--- src/rtl/param_dual_port_ram.sv ---
// param_dual_port_ram: one-clock dual-port RAM with power-up clear sweep and read-first/write-through collision policy
module param_dual_port_ram #(
  parameter int ADDR_SIZE = 4,
  parameter int DATA_SIZE = 8,
  parameter int READ_MODE = 0,
  parameter logic [DATA_SIZE-1:0] INIT_VALUE = '0
) (
  input  logic                 clk,
  input  logic                 reset,
  input  logic                 wr_en,
  input  logic [ADDR_SIZE-1:0] wr_addr,
  input  logic [DATA_SIZE-1:0] wr_data,
  input  logic                 rd_en,
  input  logic [ADDR_SIZE-1:0] rd_addr,
  output logic [DATA_SIZE-1:0] rd_data,
  output logic                 rd_valid,
  output logic                 init_busy,
  output logic                 collision
);
  localparam logic CLEAR = 1'b0;
  localparam logic READY = 1'b1;
  localparam logic [ADDR_SIZE-1:0] LAST = '1;
  logic [DATA_SIZE-1:0] mem [2**ADDR_SIZE];
  logic state_q, state_d;
  logic [ADDR_SIZE-1:0] cnt_q, cnt_d;
  logic [DATA_SIZE-1:0] rd_data_q, rd_data_d;
  logic rd_valid_q, rd_valid_d;
  logic collision_q, collision_d;
  logic wr_fire, rd_fire, mem_we;
  logic [ADDR_SIZE-1:0] mem_wa;
  logic [DATA_SIZE-1:0] mem_wd;
  always_comb begin
    wr_fire = state_q == READY && wr_en;
    rd_fire = state_q == READY && rd_en;
    collision_d = rd_fire && wr_fire && rd_addr == wr_addr;
    rd_valid_d = rd_fire;
    rd_data_d = !rd_fire ? rd_data_q : (collision_d && READ_MODE == 1) ? wr_data : mem[rd_addr];
    state_d = (state_q == CLEAR && cnt_q == LAST) ? READY : state_q;
    cnt_d = state_q == CLEAR ? cnt_q + 1'b1 : '0;
    mem_we = state_q == CLEAR || wr_fire;
    mem_wa = state_q == CLEAR ? cnt_q : wr_addr;
    mem_wd = state_q == CLEAR ? INIT_VALUE : wr_data;
  end
  always_ff @(posedge clk) begin
    if (reset) begin
      state_q <= CLEAR;
      cnt_q <= '0;
      rd_data_q <= '0;
      rd_valid_q <= 1'b0;
      collision_q <= 1'b0;
    end else begin
      state_q <= state_d;
      cnt_q <= cnt_d;
      rd_data_q <= rd_data_d;
      rd_valid_q <= rd_valid_d;
      collision_q <= collision_d;
      if (mem_we) mem[mem_wa] <= mem_wd;
    end
  end
  assign rd_data = rd_data_q;
  assign rd_valid = rd_valid_q;
  assign collision = collision_q;
  assign init_busy = state_q == CLEAR;
endmodule

--- config.mk ---
export PLATFORM = asap7
export DESIGN_NAME = param_dual_port_ram
export DESIGN_NICKNAME = d
export VERILOG_FILES = /design/src/rtl/param_dual_port_ram.sv
export SDC_FILE = /design/constraint.sdc
export NUM_CORES = 1
export LEC_CHECK = 0
export ABC_AREA = 1
export BUFFER_PORTS_ARGS = -buffer_cell BUFx2_ASAP7_75t_R
export CAP_MARGIN = 20
export CORE_MARGIN = 1
export CORE_UTILIZATION = 32
export CORNER = TC
export DETAILED_ROUTE_END_ITERATION = 6
export MAX_ROUTING_LAYER = M5
export PLACE_DENSITY = 0.58
export SYNTH_ARGS = -nofsm -noshare
export SYNTH_HDL_FRONTEND = slang
export SYNTH_SLANG_ARGS = --single-unit
--- constraint.sdc ---
# times in ps, capacitances in fF
create_clock -name clk -period 790 [get_ports clk]
set_clock_uncertainty 5 [all_clocks]
set_input_delay 237 -clock clk [delete_from_list [all_inputs] [get_ports clk]]
set_output_delay 237 -clock clk [all_outputs]
set_load 1 [all_outputs]
==> key figures, run 1 <==
Final layout
  – N_diodes: 0
  – Area Overhead vs Synth: 6.32%
  – Final instance area: roughly 120 sq um
  – Final Net Count: approximately 900
  – Ratio of cells with drive above 1 in the final layout: 0.150

Route
  – Total number of vias: 6986
  – DR DRC count: 0
  – Pre-antenna DRT Iters: 4
  – Vias/cell: about 6.8
  – DRT iter0 DRCs: roughly 150
  – DR WL/cell: 2.24 um
  – Routed wire length: roughly 2300 um
  – Routed Antenna Nets: 0

CTS
  – Clk Latency, worst-skew pair: 86 ps
  – Clock Sinks: roughly 140
  – H-tree depth reported by CTS: 4
  – Hold bufs inserted after CTS: 0
  – Post_cts resized: 0
  – Clock Path Buffers: 2
  – Reg clk slew, reported paths: between 15 and 20 ps
  – CTS root buffer: BUFx4
  – Setup Buffers After CTS: 0
  – Num CTS Buffers: 17
  – CTS tree: built

Power and ir drop
  – Max VDD drop: 1.44 mV
  – Pleak: 105 nW
  – PD cells: roughly 4700 nW/um^2
  – Tot Pwr: ~0.58 mW

Logic synthesis
  – Most common cell in the netlist: DFFHQNx1
  – XOR/XNOR Fraction of Synth Area: 0.00414
  – Top post-synthesis cells by area: DFFHQNx1, OAI21x1, NAND2x1
  – Post-synthesis register bit count: between 100 and 150
  – Commonest register cell after synthesis: DFFHQNx1
  – Fraction of registers with async set/reset: 0
  – Synth top area share: 0.359
  – Mean Syn Cell Area: approximately 0.13 sq um
  – Synth top cells by count: DFFHQNx1, OAI21x1, NAND2x1
  – Synthesized net count: a little over 900
  – Post-synthesis adder-cell area fraction: 0
  – Post-synth top area cell: DFFHQNx1
  – YS warnings: 1
  – Register area share after synthesis: 0.359
  – Largest family of logic cells by synthesized area: compound AO/OA/AOI/OAI gates
  – Synthesized cell area: 116 sq um
  – Post-Synthesis Cells: between 800 and 900
  – Post-synthesis cell type count: 29
  – Post-synthesis simple-gate area fraction: 0.248
  – Complex-gate fraction of the synthesized area: 0.295

Placed design
  – I/O Buffers: 30
  – Placed cell areas: 117 sq um
  – Hpwl dp: roughly 1600 um
  – GPL Wtd Cong: slightly below 0.6
  – Post-Place Worst Slack: roughly 190 ps

Timing
  – Setup TNS: 0 ps
  – Final setup fails: 0
  – Final Hold Fails: 0
  – Worst-Margin Slew: 280 ps
  – Period utilization: 0.665
  – Max_slew headroom: 0.124
  – F_max: approximately 1900 MHz
  – RSZ-0062 raised after global routing: false
  – Crit path time final: between 500 and 600 ps
  – Setup WS post-layout: approximately 260 ps
  – Final slew viol count: 0

Die
  – FP Rows: 70
  – Chip width: about 21 um
  – CORE AREA: approximately 360 sq um
  – Initial core utilization: 0.323
  – Die Ht: around 21 um
  – Die area: between 400 and 500 sq um
  – I/O pins: 31

GRT
  – Largest net degree at the start of global routing: between 60 and 70
  – Total gr overflow: 0
  – GRT Overall Usage: 0.0863
  – Number of global-route vias before repair: around 6500
  – Global-route wire length before repair: 3590 um

Flow run
  – Max cap viols: 0

Critical path
  – Worst Setup End Kind: flop
  – Arrival @ worst endpoint: 589 ps
  – Crit path launch type: input pin
  – R2R Setup Slk: 345 ps
  – Critical setup path kind: input pin to flop
  – Req. time, crit path: about 850 ps
  – Critical Path Fanout Max: 25

Outcome
  – Status: finished clean

Hold path
  – Worst min path class: flop to flop
-- power breakdown --
part / switching, mW / internal [mW] / total (mW)
Clock: 0.0928 / 0.166 / 0.259
Sequential: 0.00964 / 0.240 / 0.250
Combinational: 0.0418 / 0.0257 / 0.0676
-- per-layer routing --
| metal | wire, um | global-route usage |
|---|---|---|
| M5 | 50 | 0.0150 |
| M7 | 0 | - |
| M2 | 995 | 0.155 |
| M4 | 87 | 0.0151 |
| M3 | 1170 | 0.136 |
| M6 | 0 | - |
-- cells in the final DEF (no fill, tap or decap), types with 4 or more instances in the layout --
master	Yosys	layout
OAI21x1	136	136
AOI21x1	78	78
NAND2x2	9	9
AND2x2	18	18
AOI211x1	14	14
AND3x1	7	7
BUFx2	32	32
NAND2x1	133	133
INVx1	100	99
BUFx3	20	7
AO21x1	57	57
BUFx24	0	4
BUFx10	0	20
OA21x2	17	17
NAND3x1	63	63
DFFHQNx1	143	143
NOR2x1	22	22
OR2x2	8	8
-- cell families (layout without fill, tap and decap cells) --
kind of cell / count (synthesis) / in the layout
simple gates: 267 / 267
xor+xnor: 3 / 3
compound gates: 303 / 303
buf+inv: 170 / 172
flops: 143 / 143
-- worst max-delay path, stage by stage --
cell     delay, ps
BUFx2           31
INVx1           27
OAI21x1         15
INVx1           22
AND3x1         114
NAND2x1         83
NAND2x1         35
OAI21x1         15
-- metrics by stage --
step                      utilization  std cells  hold WS (ps)
after floorplan                     -        886          44.7
after global placement          0.325        996          46.4
after detailed placement        0.325        996          46.8
after CTS                       0.344       1028          46.8
after global routing            0.344       1028          47.4
final                           0.344       1028          46.4
-- cell type report --
type,instances,area (sq um)
Multi-Input combinational cell,573,63.5
Fill cell,1684,236
Tap cell,140,4.08
Inverter,102,4.52
Timing Repair Buffer,38,2.95
Clock buffer,27,6.08
Sequential cell,143,41.7
Clock inverter,5,0.714
-- state kept, by name, indices dropped and copies added, names as in the netlist --
register and flops:
collision 1, cnt_q 4, rd_valid 1, state_q 1, rd_data 8, mem 128
-- worst paths after layout --
check	cells after the start	from	endpoint
setup reg to reg	7	state_q$_SDFFE_PP0P_	mem[15][1]$_DFFE_PP_
hold / removal	1	mem[13][5]$_DFFE_PP_	mem[13][5]$_DFFE_PP_
setup / recovery	8	reset	mem[2][5]$_DFFE_PP_
hold reg to reg	1	mem[13][5]$_DFFE_PP_	mem[13][5]$_DFFE_PP_
Note: power is estimated with default switching activity, not from simulation.
==> run 2: changes to the inputs <==
- clock period: 790 -> 545 ps (I/O delays scaled with it)
==> run 2 against run 1 <==
Compared with the run above:
- clock power up 34%
- total power is 40% higher
- worst setup slack lost 120 ps
- cell area grew 0.51%
- non-clock buffer count grew 8
- critical path depth unchanged
- sequential cell count stayed put
- register-to-register slack worse by 190 ps
==> key figures, run 2 (synthesis gave the netlist of run 1 again) <==
Timing
  – F_max: ~2500 MHz
  – Setup TNS: 0 ps (unchanged)
  – Period utilization: 0.725
  – Final setup fails: 0 (unchanged)
  – Final slew viol count: 0 (unchanged)
  – RSZ-0062 raised after global routing: false
  – Final Hold Fails: 0 (unchanged)
  – Worst-Margin Slew: 200 ps (-80.6 ps)
  – Max_slew headroom: 0.375 (+0.252)
  – Crit path time final: ~400 ps

Route
  – DRT iter0 DRCs: 122 (-16%)
  – DR DRC count: 0 (unchanged)
  – Total number of vias: 6992 (+0.086%)
  – Routed Antenna Nets: 0 (unchanged)
  – DR WL/cell: 2.26 um (+0.82%)
  – Vias/cell: 6.75 (-0.69%)
  – Pre-antenna DRT Iters: 3 (-1)
  – Routed wire length: 2340 um (+1.6%)

Flow run
  – Max cap viols: 0 (unchanged)

Power and ir drop
  – Max VDD drop: 1.99 mV (+38%)
  – Part of the power in the clock network: 0.430 (-0.019)
  – Psw: 0.209 mW (+45%)
  – Part of the power in registers: 0.448 (+0.015)
  – Combinational power share: 0.123 (+0.006)
  – Switching power share of the total: 0.258 (+0.00781)
  – Pleak: 106 nW (+1.0%)
  – Int Pwr: 0.600 mW (+39%)
  – PD cells: 6510 nW/um^2 (+40%)

CTS
  – CTS root buffer: BUFx4
  – Post_cts resized: 0 (unchanged)
  – CTS tree: built
  – Clock Sinks: 143 (unchanged)
  – Reg clk slew, reported paths: 18 ps (+2 ps)
  – Clock Path Buffers: 2 (unchanged)
  – Clk Latency, worst-skew pair: 86 ps (about the same)
  – Setup Buffers After CTS: 0 (unchanged)
  – H-tree depth reported by CTS: 4 (unchanged)
  – Hold bufs inserted after CTS: 0 (unchanged)
  – Num CTS Buffers: 17 (unchanged)

Critical path
  – Crit-path cells: BUFx2 -> INVx1 -> OAI21x1 -> INVx1 -> AND3x1 -> NAND2x1 -> NAND2x1 -> OAI21x1
  – Highest-delay cell along the critical path: AND3x1
  – Crit path launch type: input pin
  – Critical Path Fanout Max: 12 (-52%)
  – Worst Setup End Kind: flop
  – Critical setup path kind: input pin to flop
  – Worst path bufs/invs: 3 (unchanged)
  – R2R Setup Slk: 152 ps (-192 ps)
  – Req. time, crit path: 609 ps (-245 ps)
  – Origin of the critical flop-to-flop path: state_q$_SDFFE_PP0P_
  – Delay-heaviest family, CP: simple AND/OR/NAND/NOR gates
  – CP max stage delay: 78 ps (-36 ps)
  – Reg-to-Reg End: mem[15][2]$_DFFE_PP_
  – Worst Setup SP: reset
  – Worst reg2reg path depth: 7 (unchanged)
  – Arrival @ worst endpoint: 459 ps (-130 ps)

Hold path
  – Start point of the worst hold path: mem[13][1]$_DFFE_PP_
  – Hold EP: mem[13][1]$_DFFE_PP_
  – Worst min path class: flop to flop
  – Hold Path Depth: 1 (unchanged)

Final layout
  – Max FFs per register: 128 (unchanged)
  – Ratio of cells with drive above 1 in the final layout: 0.157 (+0.00759)
  – Final instance area: 124 sq um (+0.51%)
  – Area Overhead vs Synth: 6.86%
  – N_diodes: 0 (unchanged)
  – Most common cell after layout, fill and taps aside: DFFHQNx1
  – Final Net Count: 903 (+0.89%)
  – Top reg by flops: mem
  – Final non-filler cell total: 1036 (+0.78%)
  – Most frequent cells in the layout: DFFHQNx1, OAI21x1, NAND2x1

GRT
  – Global-route wire length before repair: 3640 um (+1.4%)
  – Number of global-route vias before repair: 6560 (+1.0%)
  – Total gr overflow: 0 (unchanged)
  – Largest net degree at the start of global routing: 61 (-7.6%)
  – GRT Overall Usage: 0.0878 (+0.00149)

Die
  – Initial core utilization: 0.323 (unchanged)
  – I/O pins: 31 (unchanged)
  – Chip width: 21.1 um (unchanged)
  – CORE AREA: 359 sq um (unchanged)
  – Die Ht: 21.1 um (unchanged)
  – Die area: 443 sq um (unchanged)
  – FP Rows: 70 (unchanged)

Placed design
  – Hpwl dp: 1640 um (+4.5%)
  – DP Cell Count: 1004 (+0.80%)
  – Placed cell areas: 118 sq um (+1.0%)
  – GPL Wtd Cong: 0.594 (+1.6%)
  – I/O Buffers: 30 (unchanged)

Outcome
  – Status: finished clean
-- run 2: power by group through the flow --
stage | sequential [mW] | clock [mW] | combinational (mW)
floorplan | 0.371 | 0 | 0.0902
global placement | 0.373 | 0 | 0.0993
detailed placement | 0.373 | 0 | 0.100
CTS | 0.362 | 0.350 | 0.100
global route | 0.363 | 0.359 | 0.105
finish | 0.362 | 0.347 | 0.0991
-- run 2: how the worst max path moves through the flow --
stage / endpoint / slack (ps) / cells past startpoint
floorplan: rd_data[2]$_SDFFE_PP0P_ / 174 / 10
global placement: mem[2][5]$_DFFE_PP_ / 78 / 8
detailed placement: mem[2][5]$_DFFE_PP_ / 74 / 8
CTS: init_busy / 154 / 1
global route: mem[15][2]$_DFFE_PP_ / 133 / 7
finish: mem[2][5]$_DFFE_PP_ / 150 / 8
-- run 2: through the flow --
| stage | total power [mW] | hold WS [ps] | setup WS (ps) | util |
|---|---|---|---|---|
| final | 0.808 | 46.8 | 150 | 0.346 |
| after global routing | 0.827 | 47.9 | 133 | 0.346 |
| after floorplan | 0.461 | 44.7 | 174 | - |
| after CTS | 0.813 | 47.2 | 154 | 0.346 |
| after global placement | 0.472 | 46.7 | 78.0 | 0.328 |
| after detailed placement | 0.473 | 46.7 | 74.0 | 0.328 |
-- run 2: final cells by class --
cell class | instances | area, sq um
inverters | 102 | 4.52
well taps | 140 | 4.08
fillers | 1676 | 235
flip-flops and latches | 143 | 41.7
clock buffers | 25 | 5.39
repair buffers | 46 | 4.11
multi-input cells | 573 | 63.5
clock inverters | 7 | 0.860
-- run 2: metal layers --
metal | part of all wire | vias to the layer above | wire length (um) | global-route usage
M1 | - | 2885 | - | -
M2 | 0.44 | 3897 | 1020 | 0.158
M3 | 0.51 | 168 | 1200 | 0.141
M4 | 0.033 | 42 | 77 | 0.0137
M5 | 0.019 | 0 | 44 | 0.0144
M6 | 0 | 0 | 0 | -
M7 | 0 | - | 0 | -
==> run 3: changes to the inputs <==
- PLACE_DENSITY: 0.58 -> 0.6
- clock period: 545 -> 340 ps (I/O delays scaled with it)
==> run 3 against run 2 <==
Compared with the run above:
- clock power rose by 59%
- register-to-register slack got worse by 140 ps
- core utilization rose by 0.93 points
- via count rose by 4.9%
- critical path depth fell by 6
- cell area rose by 2.7%
- sequential share of layout area fell by 0.87 points
- sequential power rose by 60%
==> key figures, run 3 (synthesis gave the netlist of run 1 again) <==
Power and ir drop
  – Part of the power in registers: 0.446 (-0.002)
  – Pleak: 113 nW (+6.9%)
  – Max VDD drop: 3.43 mV (+73%)
  – PD cells: 10200 nW/um^2 (+57%)
  – Part of the power in the clock network: 0.424 (-0.006)
  – Psw: 0.328 mW (+57%)
  – Int Pwr: 0.973 mW (+62%)
  – Combinational power share: 0.130 (+0.007)
  – Switching power share of the total: 0.252 (-0.00615)

Critical path
  – Critical setup path kind: flop to primary output
  – R2R Setup Slk: 14 ps (-139 ps)
  – Req. time, crit path: 233 ps (-376 ps)
  – Arrival @ worst endpoint: 225 ps (-235 ps)
  – Critical Path Fanout Max: 8 (-4)
  – Worst reg2reg path depth: 7 (unchanged)
  – Reg-to-Reg End: mem[15][3]$_DFFE_PP_
  – Origin of the critical flop-to-flop path: state_q$_SDFFE_PP0P_
  – Worst Setup End Kind: primary output
  – Crit path launch type: flop

Route
  – Total number of vias: 7336 (+4.9%)
  – Pre-antenna DRT Iters: 6 (+3)
  – DRT iter0 DRCs: 133 (+9.0%)
  – DR DRC count: 0 (unchanged)
  – Routed wire length: 2390 um (+2.1%)
  – Vias/cell: 6.89 (+2.2%)
  – DR WL/cell: 2.24 um (-0.59%)
  – Routed Antenna Nets: 0 (unchanged)

Final layout
  – N_diodes: 0 (unchanged)
  – Area of the multi-input gates: 63.6 sq um (about the same)
  – Reg area: 41.7 sq um (about the same)
  – Final core utilization: 0.355 (+0.00933)
  – Area Overhead vs Synth: 9.75%
  – Most frequent cells in the layout: DFFHQNx1, OAI21x1, NAND2x1
  – Final instance area: 128 sq um (+2.7%)
  – Ratio of cells with drive above 1 in the final layout: 0.185 (+0.0277)
  – Final non-filler cell total: 1064 (+2.7%)
  – Top reg by flops: mem
  – Max FFs per register: 128 (unchanged)
  – Final Net Count: 932 (+3.2%)
  – Filler cell count: 1721 (+2.7%)
  – Most common cell after layout, fill and taps aside: DFFHQNx1

Die
  – Die Ht: 21.1 um (unchanged)
  – CORE AREA: 359 sq um (unchanged)
  – I/O pins: 31 (unchanged)
  – Chip width: 21.1 um (unchanged)
  – FP Rows: 70 (unchanged)
  – Initial core utilization: 0.323 (unchanged)
  – Die area: 443 sq um (unchanged)

GRT
  – GRT Overall Usage: 0.0901 (+0.00224)
  – Largest net degree at the start of global routing: 47 (-23%)
  – Total gr overflow: 0 (unchanged)
  – Global-route wire length before repair: 3740 um (+2.6%)
  – Number of global-route vias before repair: 6835 (+4.2%)

Placed design
  – Placed cell areas: 121 sq um (+3.0%)
  – I/O Buffers: 30 (unchanged)
  – GPL Wtd Cong: 0.593 (about the same)
  – Hpwl dp: 1720 um (+4.6%)
  – DP Cell Count: 1033 (+2.9%)

CTS
  – Clock Sinks: 143 (unchanged)
  – Num CTS Buffers: 17 (unchanged)
  – CTS tree: built
  – Reg clk slew, reported paths: 17 ps (about the same)
  – Hold bufs inserted after CTS: 0 (unchanged)
  – Clock Path Buffers: 2 (unchanged)
  – H-tree depth reported by CTS: 4 (unchanged)
  – CTS root buffer: BUFx4
  – Clk Latency, worst-skew pair: 86 ps (about the same)

Outcome
  – Status: finished clean

Timing
  – Final setup fails: 0 (unchanged)
  – F_max: 3010 MHz
  – Worst-Margin Slew: 124 ps (-76.1 ps)
  – Max_slew headroom: 0.613 (+0.238)
  – Crit path time final: approximately 330 ps
  – Final slew viol count: 0 (unchanged)
  – Setup TNS: 0 ps (unchanged)
  – RSZ-0062 raised after global routing: true
  – Period utilization: 0.976
  – Final Hold Fails: 0 (unchanged)

Hold path
  – Worst min path class: input pin to flop
  – Hold Path Depth: 2 (+1)
  – Start point of the worst hold path: rd_en
  – Hold EP: rd_valid$_SDFF_PP0_

Flow run
  – Max cap viols: 0 (unchanged)
-- run 3: how the worst max path moves through the flow --
stage / from / endpoint / slack [ps] / cells after the start
final: state_q$_SDFFE_PP0P_ / init_busy / 8 / 2
after global routing: state_q$_SDFFE_PP0P_ / init_busy / -1 / 2
after CTS: state_q$_SDFFE_PP0P_ / mem[9][2]$_DFFE_PP_ / 4 / 8
after detailed placement: state_q$_SDFFE_PP0P_ / mem[10][7]$_DFFE_PP_ / -0.5 / 8
after global placement: state_q$_SDFFE_PP0P_ / mem[10][7]$_DFFE_PP_ / 3 / 8
after floorplan: rd_addr[0] / rd_data[2]$_SDFFE_PP0P_ / 30 / 10
-- run 3: layout make-up --
class / instances / area share
clock buffers: 27 / 0.0440
well taps: 140 / 0.0320
multi-input cells: 573 / 0.498
flip-flops and latches: 143 / 0.327
clock inverters: 4 / 0.00252
repair buffers: 75 / 0.0604
inverters: 102 / 0.0356
-- run 3: what timing repair did --
| action | 4_1_cts | 5_1_grt |
|---|---|---|
| pin swaps | 0 | 4 |
| cloned | 0 | 0 |
| endpoints found under the setup margin | 20 | 19 |
| setup buffers | 0 | 0 |
| resized for setup | 1 | 2 |
| hold endpoints to repair | 0 | 0 |
-- run 3: through the flow --
stage	power (mW)	worst slack, ps	hold slack [ps]
after floorplan	0.739	30.3	44.7
final	1.30	8.18	31.8
after global placement	0.766	2.83	46.0
after global routing	1.33	-1.12	28.8
after detailed placement	0.768	-0.519	46.6
after CTS	1.31	4.10	30.5
-- run 3: routing by layer --
layer,track usage,wire (um),part of all wire,up-vias
M7,-,0,0,-
M6,-,0,0,0
M5,0.0154,46,0.019,0
M4,0.0155,113,0.047,46
M3,0.143,1210,0.51,223
M2,0.162,1010,0.42,4125
M1,-,-,-,2942
-- run 3: critical path: stages, from the launching register on --
cell,delay [ps]
DFFHQNx2,84
BUFx3,33
BUFx2,20
-- run 3: power by group through the flow --
stage                     logic (mW)  clock network, mW  registers (mW)
after global placement         0.169                  0           0.597
final                          0.169              0.551           0.581
after detailed placement       0.170                  0           0.598
after CTS                      0.170              0.556           0.581
after global routing           0.178              0.572           0.582
after floorplan                0.145                  0           0.595
